`src/rtl/pipeline_hazard_ctrl.sv`:
```
// pipeline_hazard_ctrl
// Central stall / flush / forwarding controller for the 5-stage pipeline
// (fetcher -> decode1 -> alu -> datamemory -> writeback).
//
// Control handshake: there is no valid/ready pair here. Every output is a
// per-cycle command that the pipeline obeys on the same rising clk edge.
// The fetcher and datamemory report back-pressure through fetch_busy and
// mem_busy, which are level signals sampled on every cycle.
//
// While reset is low, every command output is forced to its idle value.
// That means no PC update, no pipeline advance, and no flush.
module pipeline_hazard_ctrl #(
    parameter int XLEN         = 64,
    parameter int REG_W        = 5,
    parameter int FLUSH_CYCLES = 2,
    parameter int CNT_W        = 32
) (
    input  logic             clk,
    input  logic             reset,          // asynchronous, active-low
    input  logic             fetch_busy,
    input  logic             mem_busy,
    input  logic [REG_W-1:0] id_rs,
    input  logic [REG_W-1:0] id_rt,
    input  logic [REG_W-1:0] ex_rs,
    input  logic [REG_W-1:0] ex_rt,
    input  logic             ex_memread,
    input  logic [REG_W-1:0] ex_destreg,
    input  logic             mem_regwrite,
    input  logic [REG_W-1:0] mem_destreg,
    input  logic             wb_regwrite,
    input  logic [REG_W-1:0] wb_destreg,
    input  logic             branch_taken,
    input  logic [XLEN-1:0]  branch_target,
    output logic             pc_write,
    output logic             pc_sel,
    output logic [XLEN-1:0]  pc_target,
    output logic             pipe_en,
    output logic             if_id_write,
    output logic             if_id_flush,
    output logic             id_ex_bubble,
    output logic             ex_mem_flush,
    output logic [1:0]       fwd_a,
    output logic [1:0]       fwd_b,
    output logic [CNT_W-1:0] stall_count,
    output logic [CNT_W-1:0] redirect_count,
    output logic [1:0]       dbg_state       // current FSM state, for observation
);

    typedef enum logic [1:0] {
        ST_RUN      = 2'd0,
        ST_MEM_WAIT = 2'd1,
        ST_FLUSH    = 2'd2
    } state_t;

    localparam bit         HAS_FLUSH = (FLUSH_CYCLES > 0);
    localparam logic [3:0] FL_LOAD   = 4'(FLUSH_CYCLES);
    localparam logic [1:0] FWD_RF    = 2'b00;
    localparam logic [1:0] FWD_MEM   = 2'b01;
    localparam logic [1:0] FWD_WB    = 2'b10;

    // Registered state
    state_t            state_q, state_d;
    logic              pend_valid_q, pend_valid_d;
    logic [XLEN-1:0]   pend_target_q, pend_target_d;
    logic [3:0]        fl_cnt_q, fl_cnt_d;
    logic [CNT_W-1:0]  stall_cnt_q, stall_cnt_d;
    logic [CNT_W-1:0]  redir_cnt_q, redir_cnt_d;

    // Un-gated command values, produced by the FSM
    logic              pc_write_c;
    logic              pipe_en_c;
    logic              if_id_write_c;
    logic              if_id_flush_c;
    logic              id_ex_bubble_c;
    logic              ex_mem_flush_c;
    logic              pc_sel_c;
    logic [XLEN-1:0]   pc_target_c;
    logic [1:0]        fwd_a_c;
    logic [1:0]        fwd_b_c;

    // Redirect request, which is shared by all three states
    logic              do_redirect;
    logic [XLEN-1:0]   redirect_addr;

    // The load in EX writes a register that the instruction in ID reads.
    // Register 0 is hard-wired, so it never creates a dependency.
    logic load_use;
    assign load_use = ex_memread && (ex_destreg != '0) &&
                      ((ex_destreg == id_rs) || (ex_destreg == id_rt));

    // Next-state and command decode for the RUN / MEM_WAIT / FLUSH sequencer
    always_comb begin
        state_d        = state_q;
        pend_valid_d   = pend_valid_q;
        pend_target_d  = pend_target_q;
        fl_cnt_d       = fl_cnt_q;
        pc_write_c     = 1'b1;
        pipe_en_c      = 1'b1;
        if_id_write_c  = 1'b1;
        if_id_flush_c  = 1'b0;
        id_ex_bubble_c = 1'b0;
        ex_mem_flush_c = 1'b0;
        do_redirect    = 1'b0;
        redirect_addr  = branch_target;

        case (state_q)
            ST_RUN: begin
                if (mem_busy) begin
                    // Data bus stall: freeze everything. A branch resolved
                    // under the stall is parked until memory releases.
                    pc_write_c    = 1'b0;
                    pipe_en_c     = 1'b0;
                    if_id_write_c = 1'b0;
                    state_d       = ST_MEM_WAIT;
                    if (branch_taken) begin
                        pend_valid_d  = 1'b1;
                        pend_target_d = branch_target;
                    end
                end else if (branch_taken) begin
                    do_redirect   = 1'b1;
                    redirect_addr = branch_target;
                    if (HAS_FLUSH) begin
                        fl_cnt_d = FL_LOAD;
                        state_d  = ST_FLUSH;
                    end
                end else if (load_use || fetch_busy) begin
                    // Hold PC and IF/ID, then inject a bubble into EX.
                    pc_write_c     = 1'b0;
                    if_id_write_c  = 1'b0;
                    id_ex_bubble_c = 1'b1;
                end
            end

            ST_MEM_WAIT: begin
                if (mem_busy) begin
                    pc_write_c    = 1'b0;
                    pipe_en_c     = 1'b0;
                    if_id_write_c = 1'b0;
                    // Only the first branch seen under the stall is kept.
                    if (branch_taken && !pend_valid_q) begin
                        pend_valid_d  = 1'b1;
                        pend_target_d = branch_target;
                    end
                end else if (pend_valid_q) begin
                    do_redirect   = 1'b1;
                    redirect_addr = pend_target_q;
                    pend_valid_d  = 1'b0;
                    if (HAS_FLUSH) begin
                        fl_cnt_d = FL_LOAD;
                        state_d  = ST_FLUSH;
                    end else begin
                        state_d  = ST_RUN;
                    end
                end else begin
                    state_d = ST_RUN;
                end
            end

            ST_FLUSH: begin
                if (mem_busy) begin
                    // Freeze. The discard count is held so that the
                    // wrong-path fetches are still covered after the stall.
                    pc_write_c    = 1'b0;
                    pipe_en_c     = 1'b0;
                    if_id_write_c = 1'b0;
                end else if (branch_taken) begin
                    do_redirect   = 1'b1;
                    redirect_addr = branch_target;
                    fl_cnt_d      = FL_LOAD;
                end else begin
                    // Discard the in-flight fetch while the PC advances
                    // from the target.
                    if_id_flush_c = 1'b1;
                    if (fl_cnt_q <= 4'd1) begin
                        fl_cnt_d = 4'd0;
                        state_d  = ST_RUN;
                    end else begin
                        fl_cnt_d = fl_cnt_q - 4'd1;
                    end
                end
            end

            default: begin
                state_d = ST_RUN;
            end
        endcase

        // A redirect loads the target and squashes the three younger stages.
        pc_sel_c    = do_redirect;
        pc_target_c = do_redirect ? redirect_addr : '0;
        if (do_redirect) begin
            if_id_flush_c  = 1'b1;
            id_ex_bubble_c = 1'b1;
            ex_mem_flush_c = 1'b1;
        end
    end

    // EX operand forwarding. The MEM stage holds the newer value, so it wins over WB.
    always_comb begin
        fwd_a_c = FWD_RF;
        fwd_b_c = FWD_RF;
        if (mem_regwrite && (mem_destreg != '0) && (mem_destreg == ex_rs))
            fwd_a_c = FWD_MEM;
        else if (wb_regwrite && (wb_destreg != '0) && (wb_destreg == ex_rs))
            fwd_a_c = FWD_WB;
        if (mem_regwrite && (mem_destreg != '0) && (mem_destreg == ex_rt))
            fwd_b_c = FWD_MEM;
        else if (wb_regwrite && (wb_destreg != '0) && (wb_destreg == ex_rt))
            fwd_b_c = FWD_WB;
    end

    // Saturating performance counters: they hold at all-ones and never wrap.
    always_comb begin
        stall_cnt_d = stall_cnt_q;
        redir_cnt_d = redir_cnt_q;
        if (!pc_write_c && (stall_cnt_q != '1))
            stall_cnt_d = stall_cnt_q + CNT_W'(1);
        if (do_redirect && (redir_cnt_q != '1))
            redir_cnt_d = redir_cnt_q + CNT_W'(1);
    end

    // State, pending-redirect, flush-count and counter registers
    always_ff @(posedge clk or negedge reset) begin
        if (!reset) begin
            state_q       <= ST_RUN;
            pend_valid_q  <= 1'b0;
            pend_target_q <= '0;
            fl_cnt_q      <= 4'd0;
            stall_cnt_q   <= '0;
            redir_cnt_q   <= '0;
        end else begin
            state_q       <= state_d;
            pend_valid_q  <= pend_valid_d;
            pend_target_q <= pend_target_d;
            fl_cnt_q      <= fl_cnt_d;
            stall_cnt_q   <= stall_cnt_d;
            redir_cnt_q   <= redir_cnt_d;
        end
    end

    // Gate the commands with reset so the pipeline stays parked while reset is low
    always_comb begin
        pc_write     = reset & pc_write_c;
        pipe_en      = reset & pipe_en_c;
        if_id_write  = reset & if_id_write_c;
        if_id_flush  = reset & if_id_flush_c;
        id_ex_bubble = reset & id_ex_bubble_c;
        ex_mem_flush = reset & ex_mem_flush_c;
        pc_sel       = reset & pc_sel_c;
        pc_target    = reset ? pc_target_c : '0;
        fwd_a        = reset ? fwd_a_c : FWD_RF;
        fwd_b        = reset ? fwd_b_c : FWD_RF;
    end

    assign stall_count    = stall_cnt_q;
    assign redirect_count = redir_cnt_q;
    assign dbg_state      = state_q;

endmodule

```
`config.mk`:
```
export PLATFORM = asap7
export DESIGN_NAME = pipeline_hazard_ctrl
export DESIGN_NICKNAME = d
export VERILOG_FILES = /design/src/rtl/pipeline_hazard_ctrl.sv
export SDC_FILE = /design/constraint.sdc
export NUM_CORES = 1
export LEC_CHECK = 0
export BUFFER_PORTS_ARGS = -buffer_cell BUFx2_ASAP7_75t_R
export CAP_MARGIN = 10
export CORE_MARGIN = 2
export CORE_UTILIZATION = 35
export CORNER = BC
export DETAILED_ROUTE_END_ITERATION = 12
export PLACE_DENSITY = 0.55
export SLEW_MARGIN = 30
export SYNTH_ARGS = -nofsm -noshare
export SYNTH_HDL_FRONTEND = slang
export SYNTH_SLANG_ARGS = --single-unit
export TNS_END_PERCENT = 5
```
`constraint.sdc`:
```
# times in ps, capacitances in fF
create_clock -name clk -period 320 [get_ports clk]
set_input_delay 64 -clock clk [delete_from_list [all_inputs] [get_ports clk]]
set_output_delay 64 -clock clk [all_outputs]
set_load 0.5 [all_outputs]
```
**Word-level counts from Yosys, hierarchy flattened**

Cells that the tools add are included.

- RAM bits: 0
- Word-level logic and storage cells: 124
- Bits in registers: 135
- Bits in latches: 0
- Memories: 0
- Bits in read-only memories: 0

- Divide/modulo/power cells: 0
- Reduce and logical (&&, ||, !) cells: 28
- Equality and inequality tests: 22
- Multiplexer cells: 58
- Add/subtract/negate cells: 3
- Shift operators: 0
- Bitwise operators: 6
- Multipliers: 0
- Magnitude comparators: 1

Operators with widths:

| cell | count |
|---|---|
| $mux W64 | 9 |
| $pmux W64 S2 | 1 |
| $add A32 B1 Y32 const B | 2 |
| $ne A32 B32 Y1 const B | 2 |
| $eq A5 B5 Y1 | 6 |
| $mux W4 | 7 |
| $mux W2 | 13 |
| $mux W1 | 23 |
| $ne A2 B2 Y1 const B | 10 |
| $reduce_bool A5 Y1 | 3 |
| $pmux W4 S3 | 1 |
| $logic_and A1 B1 Y1 | 11 |
| $reduce_and A5 Y1 | 2 |
| $and A1 B1 Y1 | 6 |
| $ne A3 B3 Y1 const B | 2 |
| $pmux W1 S2 | 3 |
| $pmux W2 S3 | 1 |
| $reduce_and A6 Y1 | 1 |
| $le A4 B1 Y1 const B | 1 |
| $reduce_and A4 Y1 | 1 |
| $reduce_or A2 Y1 | 2 |
| $sub A4 B1 Y4 const B | 1 |
| $reduce_bool A3 Y1 | 1 |
| $reduce_or A3 Y1 | 1 |
| 6 further kinds | 8 |

**Logic depth before layout (Yosys ltp)**

Gate-level depths: netlist (run 1).

- Depth in word-level cells: 10
- Depth in mapped cells: 8
- Depth with buffers taken out: 6

**Worst setup path before layout (run 1)**

OpenSTA, ideal clock, no wires.

- Kind: in2out
- From: input port mem_busy
- To: output port pc_target[10]
- Buffers on the path: 4
- Arrival: 197.2 ps
- Path slack: 58.8 ps
- Stages: 7
- Cell sequence: BUFx2 > AOI21x1 > BUFx2 > AND2x2 > BUFx2 > BUFx2 > AND2x2

- Cells in the longest elaborated chain, start to end: 4
- Elaborated cells on any way between the ends: 7

RTL lines:

| what | RTL line | text |
|---|---|---|
| start, declared | 21 | `input logic mem_busy,` |
| $mux W1 (tied with other cells) | 135 | `if (mem_busy) begin` |
| $pmux W1 S2 or $mux W64 (tied branches) | n/a |  |
| $mux W64 (*) | 190 | `pc_target_c = do_redirect ? redirect_addr : '0;` |
| $mux W64 (*) | 250 | `pc_target = reset ? pc_target_c : '0;` |
| end, declared | 36 | `output logic [XLEN-1:0] pc_target,` |

Every way passes the cells marked *; elsewhere a longest branch is shown, timed or not.

**Worst setup path in the final report (run 1)**

- From: register state_q[1] (netlist: dbg_state[1])
- To: output port pc_target[15]

- Cells in the longest elaborated chain, start to end: 5
- Elaborated cells on any way between the ends: 8

RTL lines:

| what | RTL line | text |
|---|---|---|
| start, declared | 62 | `state_t state_q, state_d;` |
| start signal, assigned | 232 | `state_q <= state_d;` |
| $eq A2 B2 Y1 or $logic_not A2 Y1 (tied branches) | 106 | `case (state_q)` |
| $reduce_or A2 Y1 (no source line) | n/a |  |
| $pmux W1 S2 | 106 |  |
| $mux W64 (*) | 190 |  |
| $mux W64 (*) | 250 |  |

Marked as above.

==> results of run 1 <==
## per-layer routing
| layer | share of wire, % | GRT usage, % | routed length, um |
|---|---|---|---|
| M5 | 5.7 | 2.92 | 171 |
| M7 | 0 | 0 | 0 |
| M4 | 11 | 3.71 | 323 |
| M6 | 0 | 0 | 0 |
| M3 | 44 | 12.9 | 1300 |
| M2 | 40 | 15.7 | 1190 |
## flip-flops by register name, indices dropped and copies added, names as in the netlist
register / cells
stall_count: 32
dbg_state: 2
redirect_count: 32
pend_target_q: 64
fl_cnt_q: 4
pend_valid_q: 1
## layout by cell type, fill, tap and decap left out, drive strengths merged
cell,count
NOR2,144
OA21,11
OAI21,9
AO21,133
INV,83
NAND2,8
AO22,1
XNOR2,73
AOI21,11
OAI22,1
AND5,6
TIEHI,135
AOI22,1
OR3,30
OA211,3
OR2,10
AND3,13
OR4,26
OR5,14
BUF,307
AND4,11
DFFASRHQN,135
NOR3,2
AND2,76
## final timing paths
kind                                     from            endpoint  slack [ps]  depth (start not counted)
max in group asynchronous               reset      stall_count[8]         158                          3
min                                     reset      stall_count[7]           5                          1
min reg2reg                redirect_count[16]  redirect_count[16]          43                          1
max reg2reg                    stall_count[1]      stall_count[6]          28                          6
min in group clk            branch_target[45]   pend_target_q[45]          15                          2
max                              dbg_state[1]       pc_target[15]         -12                          8
## per-stage QoR
| stage | instances | power [mW] | setup slack (ps) | setup TNS, ps | utilization (%) |
|---|---|---|---|---|---|
| 2_1_floorplan | 978 | 1.66 | 58.8 | 0 | - |
| 3_3_place_gp | 1327 | 1.84 | 33.9 | 0 | 43.4 |
| 3_5_place_dp | 1327 | 1.84 | 32.6 | 0 | 43.4 |
| 4_1_cts | 1375 | 2.58 | -4.76 | -149 | 46.2 |
| 5_1_grt | 1377 | 2.66 | -13.3 | -594 | 46.4 |
| 6_report | 1377 | 2.56 | -11.9 | -263 | 46.4 |
## repair_timing
action | 4_1_cts | 5_1_grt
pin swaps | 2 | 1
setup endpoints to repair | 64 | 66
gates resized for setup | 49 | 7
cloned | 8 | 0
setup buffers | 8 | 2
## worst reg2reg max path, stage by stage (launching register included)
cell         delay [ps]
DFFASRHQNx1          53
OR5x1                49
OR4x2                46
NOR2x1               16
AO22x2               45
NOR3x1               42
XNOR2x2              26
## report_power, final
group	switching, mW	total [mW]	internal [mW]	leakage [nW]
Clock	0.272	0.671	0.398	4.72
Combinational	0.381	0.863	0.483	69.0
Sequential	0.195	1.03	0.833	15.4
## layout make-up
| type | count | area, sq um | share of cell area [%] |
|---|---|---|---|
| repair buffers | 284 | 24.0 | 15.7 |
| inverters | 74 | 3.24 | 2.12 |
| flip-flops and latches | 135 | 51.2 | 33.5 |
| well taps | 134 | 3.91 | 2.56 |
| tie cells | 135 | 5.90 | 3.87 |
| clock inverters | 9 | 0.758 | 0.497 |
| multi-input cells | 583 | 59.3 | 38.8 |
| clock buffers | 23 | 4.43 | 2.90 |
## cell families after synthesis
family / after synthesis / share of synthesized area (%)
and+or+nand+nor: 340 / 26.6
buffers and inverters: 125 / 6.22
AOI/OAI and AO/OA: 170 / 13.5
xor gates and xnor gates: 73 / 10.0
DFF: 135 / 43.7
other: 1 / 0.0373
==> flow_summary.toml, run 1 <==
[run_status]
status = "finished, violations left"
violations = "setup timing"

[final_layout]
n_antenna_cell = 0
fillers = 1790
final_area_sq_um = 153
drive_gt1_share_pct = 39.8
syn_to_final_growth_pct = 30.2
fin_nets = 1337

[job]
cap_violations = 0

[drt]
dr.pass1.iters = 4
routed_wirelength_um = 2980
drc = 0
avgRoutedWirePerCell_um = 2.16
routed_via_density = 6.42
postRouteAntennaNets = 0
num_vias = 8843
drt_iter0_drc = 244

[placement]
dpl.hpwl_um = 2260
gp_congestion = 0.556
portBuffers = 247
place_area_sq_um = 143

[die]
die_area_sq_um = 497
die_h_um = 22.3
core-area_sq_um = 329
row_count = 67
ios = 248
start_util_pct = 35.6
die_w_um = 22.3

[pwr]
leakagePower_nw = 89.1
peakVddDrop_mv = 4.41
cellPowerDensity_nw_per_um2 = 16800

[worst_setup_path]
crit_type = "register to output port"
max_stage_delay_ps = 44
crit_buf_inv = 4
arrival_ps = 268
path_cells = "INVx1 > OR3x2 > BUFx6f > AOI21x1 > AND2x4 > BUFx12f > AND2x2 > BUFx2"
cp_slowest_cell = "DFFASRHQNx1"
crit_required_ps = 256
crit_family = "simple AND/OR/NAND/NOR gates"
cp_max_fo = 53
endpoint_kind = "output port"
start_kind = "register"

[yosys]
ys_seq_area_share_pct = 43.7
ys_types = 32
yosysWarnings = 1
netlist_instances = 844
synth_common_cells = "NOR2x1, DFFASRHQNx1, AO21x1"
syn_area_sq_um = 117
yosys_most_used_dff = "DFFASRHQNx1"
synth.most_common_cell = "NOR2x1"
yosysTopAreaCell = "DFFASRHQNx1"
synthTopCellsByArea = "DFFASRHQNx1, NOR2x1, AO21x1"
synth-async-reset-ratio_pct = 100
avgSynthCellArea_sq_um = 0.139
yosys.area.top_type_share_pct = 43.7
yosys_register_bits = 135

[timing]
whs_ps = 4.71
fin_skew_ps = 4.57
slew_viol_final = 0
hold_viol_final = 0
slew_headroom_pct = 63.3
final.setup.worst_slack_ps = -11.9
max_slew.worst_pin.slew_ps = 117
setup_violations = 47
fmax_ghz = 3.01
rsz0062_at_grt = "yes"
fin_crit_sh_pct = 104
period_minus_slack_ps = 332

[cts]
clkSinkCount = 135
clockBufferDepth = 2
htreeDepth = 4
clk_pin_slew_ps = 12
clockRootBuffer = "BUFx4"
ctsHoldBuffers = 0
insertion_delay_ps = 64
cts_buffers = 17
cts_tree = "built"

[global_route]
grt-ovfl-total = 0
grt_start_max_net_pins = 60
grt_pass1_vias = 8167
grtUsageTotal_pct = 7.14
grt_pass1_wl_um = 4580

[hold_path]
min_path_type = "input pin to async pin"
No activity file was read; power rests on OpenSTA's default activity.
==> inputs of run 2 (changes only) <==
- ABC_AREA: default -> 1
- CORE_MARGIN: 2 -> 3
- PLACE_DENSITY: 0.55 -> 0.54
==> run 2 against run 1 <==
Net effect: the flow still finishes with violations (setup timing); area after synthesis rose by 22%; critical path depth unchanged; die area grew 38%; total power up 14%; utilization down 1.9 points; cell area grew 16%; first-iteration DRC count down 11%; synthesized cell count grew 40%; sequential power decreased by 9%; via count increased by 19%; critical path type unchanged.
==> flow_summary.toml, run 2 <==
[run_status]
status = "finished, violations left"
violations = "setup timing"

[cts]
cts_tree = "built"
clk_pin_slew_ps = 11
htreeDepth = 4
cts_buffers = 17
clkSinkCount = 135
insertion_delay_ps = 65
clockBufferDepth = 2
clockRootBuffer = "BUFx4"

[worst_setup_path]
r2r-start = "redirect_count[1]"
reg2reg_slack_ps = 48
max_stage_delay_ps = 46
r2r_cells = 11
path_cells = "INVx2 > NOR2x2 > AND3x4 > BUFx10 > NOR2x1 > AO21x1 > AND2x2 > BUFx2"
crit_type = "register to output port"
arrival_ps = 256
start_kind = "register"
reg2reg_to = "redirect_count[26]"
cp_slowest_cell = "DFFASRHQNx1"
endpoint_kind = "output port"
crit_required_ps = 256
cp_max_fo = 38

[drt]
avgRoutedWirePerCell_um = 2.18
num_vias = 10565
routed_via_density = 6.11
routed_wirelength_um = 3770
dr.pass1.iters = 4
drt-m2-wl_um = 1360
drc = 0
m4_length_um = 576
postRouteAntennaNets = 0
drt_iter0_drc = 216
route.m3.wl_um = 1590

[yosys]
ys_seq_area_share_pct = 35.9
synth-async-reset-ratio_pct = 100
netlist_instances = 1185
yosys.area.top_type_share_pct = 35.9
yosys_most_used_dff = "DFFASRHQNx1"
yosysTopAreaCell = "DFFASRHQNx1"
ys_types = 32
synth.most_common_cell = "INVx1"
yosys_register_bits = 135
avgSynthCellArea_sq_um = 0.120
synthTopCellsByArea = "DFFASRHQNx1, NOR2x1, AO21x1"
yosysWarnings = 1
syn_area_sq_um = 143
synth_common_cells = "INVx1, NOR2x1, AO21x1"

[final_layout]
fin_nets = 1677
n_antenna_cell = 0
final_cell_mix = "BUFx2, INVx1, NOR2x1"
drive_gt1_share_pct = 31.7
largest_reg_flops = 64
regMostFlops = "pend_target_q"
utilization_pct = 44.5
syn_to_final_growth_pct = 23.8
final_common_cell = "BUFx2"

[die]
start_util_pct = 35.9
core-area_sq_um = 397
ios = 248
die_area_sq_um = 686
row_count = 73
die_h_um = 26.2
die_w_um = 26.2

[timing]
max_slew.worst_pin.slew_ps = 177
slew_headroom_pct = 44.8
setup_violations = 1
hold_viol_final = 0
period_minus_slack_ps = 320
rsz0062_at_grt = "yes"
whs_ps = 17.9
slew_viol_final = 0
fin_skew_ps = 4.73
fmax_ghz = 3.12
fin_crit_sh_pct = 100
final.setup.worst_slack_ps = -0.406

[placement]
gp_congestion = 0.564
dpl.hpwl_um = 3010
portBuffers = 247

[pwr]
p_comb_share_pct = 44.4
power_mw = 2.91
leakagePower_nw = 94.7
peakVddDrop_mv = 4.45
power_switching_mw = 1.08
p_seq_share_pct = 32.1
cellPowerDensity_nw_per_um2 = 16500
swShare_pct = 37.1
p_int_mw = 1.83
p_clk_share_pct = 23.6

[global_route]
grtUsageTotal_pct = 6.59
grt_start_max_net_pins = 126
grt_pass1_vias = 9828
grt-ovfl-total = 0
grt_pass1_wl_um = 5580

[hold_path]
min_path_type = "input pin to async pin"

[job]
cap_violations = 0
==> run 2: power by group through the flow <==
stage,clock [mW],sequential (mW),combinational (mW)
global placement,0,0.944,1.25
floorplan,0,0.927,1.04
global route,0.724,0.944,1.37
finish,0.686,0.933,1.29
detailed placement,0,0.946,1.25
CTS,0.702,0.934,1.28
==> run 2: through the flow <==
step | setup TNS [ps] | instances | area [sq um] | worst slack (ps)
detailed placement | 0 | 1684 | 169 | 26.7
global route | -240 | 1729 | 177 | -7.06
global placement | 0 | 1684 | 169 | 27.5
floorplan | 0 | 1319 | 149 | 43.1
finish | -0.406 | 1729 | 177 | -0.406
CTS | 0 | 1720 | 175 | 0.0200
==> run 2: worst max-delay path, delay by kind of cell, from the launching register on <==
family	cells	cell delay (ps)
flops	1	46
compound gates	1	18
buf+inv	3	47
simple gates	4	64
==> run 2: cell families (layout without fill, tap and decap cells) <==
logic type,count (synthesis),count (layout),synth area share [%]
simple gates,504,504,32.5
buf+inv,274,538,10.1
other cells,1,135,0.0307
xor+xnor,75,75,8.43
compound gates,196,196,13.1
flops,135,135,35.9
==> run 2: what timing repair did <==
action,4_1_cts,5_1_grt
pin swaps,1,1
endpoints found under the setup margin,66,64
hold buffers,0,1
gates cloned,1,2
gates resized for setup,10,9
endpoints found under the hold margin,0,8
setup buffers,3,6
==> run 2: routing by layer <==
metal / share of wire, % / track usage [%] / vias to the layer above
M4: 15 / 5.39 / 141
M7: 0 / 0 / -
M2: 36 / 12.9 / 5716
M5: 6.5 / 2.89 / 0
M3: 42 / 11.6 / 490
M6: 0 / 0 / 0
M1: - / - / 4218
==> run 2: worst max-delay path by stage <==
stage	depth (start not counted)	end	from
floorplan	8	pc_target[14]	dbg_state[1]
global placement	9	pc_target[60]	mem_busy
detailed placement	9	pc_target[31]	mem_busy
CTS	9	pc_target[27]	dbg_state[1]
global route	8	pc_target[54]	dbg_state[1]
finish	8	pc_target[58]	dbg_state[1]
==> run 2: final cells by class <==
cell class              count  area [sq um]
well taps                 146          4.26
clock inverters             5         0.394
flip-flops and latches    135          51.2
tie cells                 135          5.90
inverters                 224          9.91
multi-input cells         775          77.4
clock buffers              27          4.84
repair buffers            282          22.7
fillers                  2202           220
==> inputs of run 3 (changes only) <==
- CORE_UTILIZATION: 35 -> 30
- PLACE_DENSITY: 0.54 -> 0.48
==> run 3 against run 2 <==
Net effect: the run now ends clean; clock-buffer cell count shrank 6; total power is 8.9% higher; sequential power about the same; sequential share of layout area down 0.66 points; utilization fell by 5.5 points; routed wire length is 5.4% higher; via count grew 0.35%; die area is 13% higher; first-iteration DRC count shrank 40%; largest cell class unchanged.
==> flow_summary.toml, run 3 (synthesis results as in run 2) <==
[run_status]
status = "finished, final reports clean"

[drt]
routed_wirelength_um = 3980
m4_length_um = 519
postRouteAntennaNets = 0
dr.pass1.iters = 4
num_vias = 10602
drt_iter0_drc = 129
routed_via_density = 6.10
route.m3.wl_um = 1620
drc = 0
avgRoutedWirePerCell_um = 2.29
drt-m2-wl_um = 1500

[pwr]
p_clk_share_pct = 28.5
p_int_mw = 2.01
p_seq_share_pct = 29.4
leakagePower_nw = 99.5
cellPowerDensity_nw_per_um2 = 17500
power_switching_mw = 1.15
swShare_pct = 36.4
peakVddDrop_mv = 6.48
p_comb_share_pct = 42.1

[worst_setup_path]
path_cells = "INVx2 > NOR2x2 > AND3x4 > BUFx10 > NOR2x1 > AO21x1 > AND2x2 > BUFx2"
arrival_ps = 255
crit_buf_inv = 3
cp_slowest_cell = "DFFASRHQNx1"
cp_max_fo = 36
endpoint_kind = "output port"
start_kind = "register"
crit_family = "simple AND/OR/NAND/NOR gates"
r2r-start = "redirect_count[1]"
max_stage_delay_ps = 45
crit_type = "register to output port"
reg2reg_to = "redirect_count[8]"
r2r_cells = 11
crit_required_ps = 256
reg2reg_slack_ps = 39

[timing]
period_minus_slack_ps = 319
setup_violations = 0
max_slew.worst_pin.slew_ps = 177
hold_viol_final = 0
rsz0062_at_grt = "yes"
slew_headroom_pct = 44.7
fin_skew_ps = 13.4
setup_tns_ps = 0
fmax_ghz = 3.14
fin_crit_sh_pct = 99.5
slew_viol_final = 0

[placement]
portBuffers = 247
gp_congestion = 0.541
dpl.hpwl_um = 3130
place_area_sq_um = 170

[hold_path]
min_path_type = "input pin to async pin"

[final_layout]
fin_nets = 1675
n_antenna_cell = 0
final_cell_mix = "BUFx2, INVx1, NOR2x1"
largest_reg_flops = 64
syn_to_final_growth_pct = 26.7
drive_gt1_share_pct = 32.1
final_common_cell = "BUFx2"
final_area_sq_um = 181
regMostFlops = "pend_target_q"

[global_route]
grt_start_max_net_pins = 117
grt-ovfl-total = 0
grt_pass1_vias = 9814
grtUsageTotal_pct = 6.07
grt_pass1_wl_um = 5720

[cts]
htreeDepth = 4
cts_buffers = 17
clkSinkCount = 135
cts_tree = "built"
clk_pin_slew_ps = 10
clockBufferDepth = 2
insertion_delay_ps = 68
clockRootBuffer = "BUFx8"

[die]
ios = 248
row_count = 79
die_w_um = 27.8
die_area_sq_um = 773
core-area_sq_um = 464
die_h_um = 27.8
start_util_pct = 30.7

[job]
cap_violations = 0
## run 3: cell count changes in the layout (fill, tap and decap cells not counted), sizes merged
| cell | delta |
|---|---|
| BUF | -8 |
| INV | +5 |
## run 3: through the flow
step	hold WS [ps]	total power, mW	setup slack, ps	cells	util [%]
floorplan	39.5	1.97	43.1	1319	-
global placement	42.2	2.22	29.8	1698	36.6
detailed placement	42.4	2.23	27.0	1698	36.6
CTS	17.8	3.15	0.0281	1732	38.2
global route	13.9	3.30	-6.52	1738	38.9
finish	16.4	3.17	1.48	1738	38.9
## run 3: how the worst max path moves through the flow
stage,cells past startpoint,endpoint,slack [ps],start
final,8,pc_target[60],1,dbg_state[1]
after global routing,9,pc_target[33],-7,dbg_state[1]
after CTS,8,pc_target[28],0.03,dbg_state[1]
after detailed placement,9,pc_target[20],27,mem_busy
after global placement,8,pc_target[2],30,mem_busy
after floorplan,8,pc_target[14],43,dbg_state[1]
## run 3: cell type report
type                       count  area (sq um)
clock buffer                  21          6.24
clock inverter                10         0.802
fill                        2456           283
tap                          158          4.61
multi-input combinational    775          79.1
tie                          135          5.90
sequential                   135          51.2
timing repair buffer         280          22.9
inverter                     224          9.91
## run 3: worst register-to-register path: stages, from the launching register on
cell and delay [ps]:
DFFASRHQNx1 57, NOR2x2 17, NAND2x2 19, NOR2x2 16, NAND2x2 17, NOR2x2 18
NAND2x2 16, NOR2x2 12, AOI21x1 19, BUFx3 41, AOI21x1 21, NOR2x1 9
## run 3: repair_timing
action,4_1_cts,5_1_grt
pin swaps,1,3
gates cloned,0,3
hold buffers,0,0
setup endpoints to repair,68,64
gates resized for setup,7,44
setup buffers,3,3
## run 3: power groups by stage
| stage | Clock (mW) | Combinational (mW) | Sequential, mW |
|---|---|---|---|
| 3_3_place_gp | 0 | 1.28 | 0.945 |
| 5_1_grt | 0.945 | 1.41 | 0.943 |
| 4_1_cts | 0.916 | 1.30 | 0.935 |
| 2_1_floorplan | 0 | 1.04 | 0.927 |
| 6_report | 0.902 | 1.33 | 0.933 |
| 3_5_place_dp | 0 | 1.28 | 0.946 |
## run 3: per-layer routing
metal,track usage (%),vias up
M5,3.58,2
M3,10.2,457
M1,-,4213
M4,4.30,182
M6,0,0
M2,12.3,5748
M7,0,-
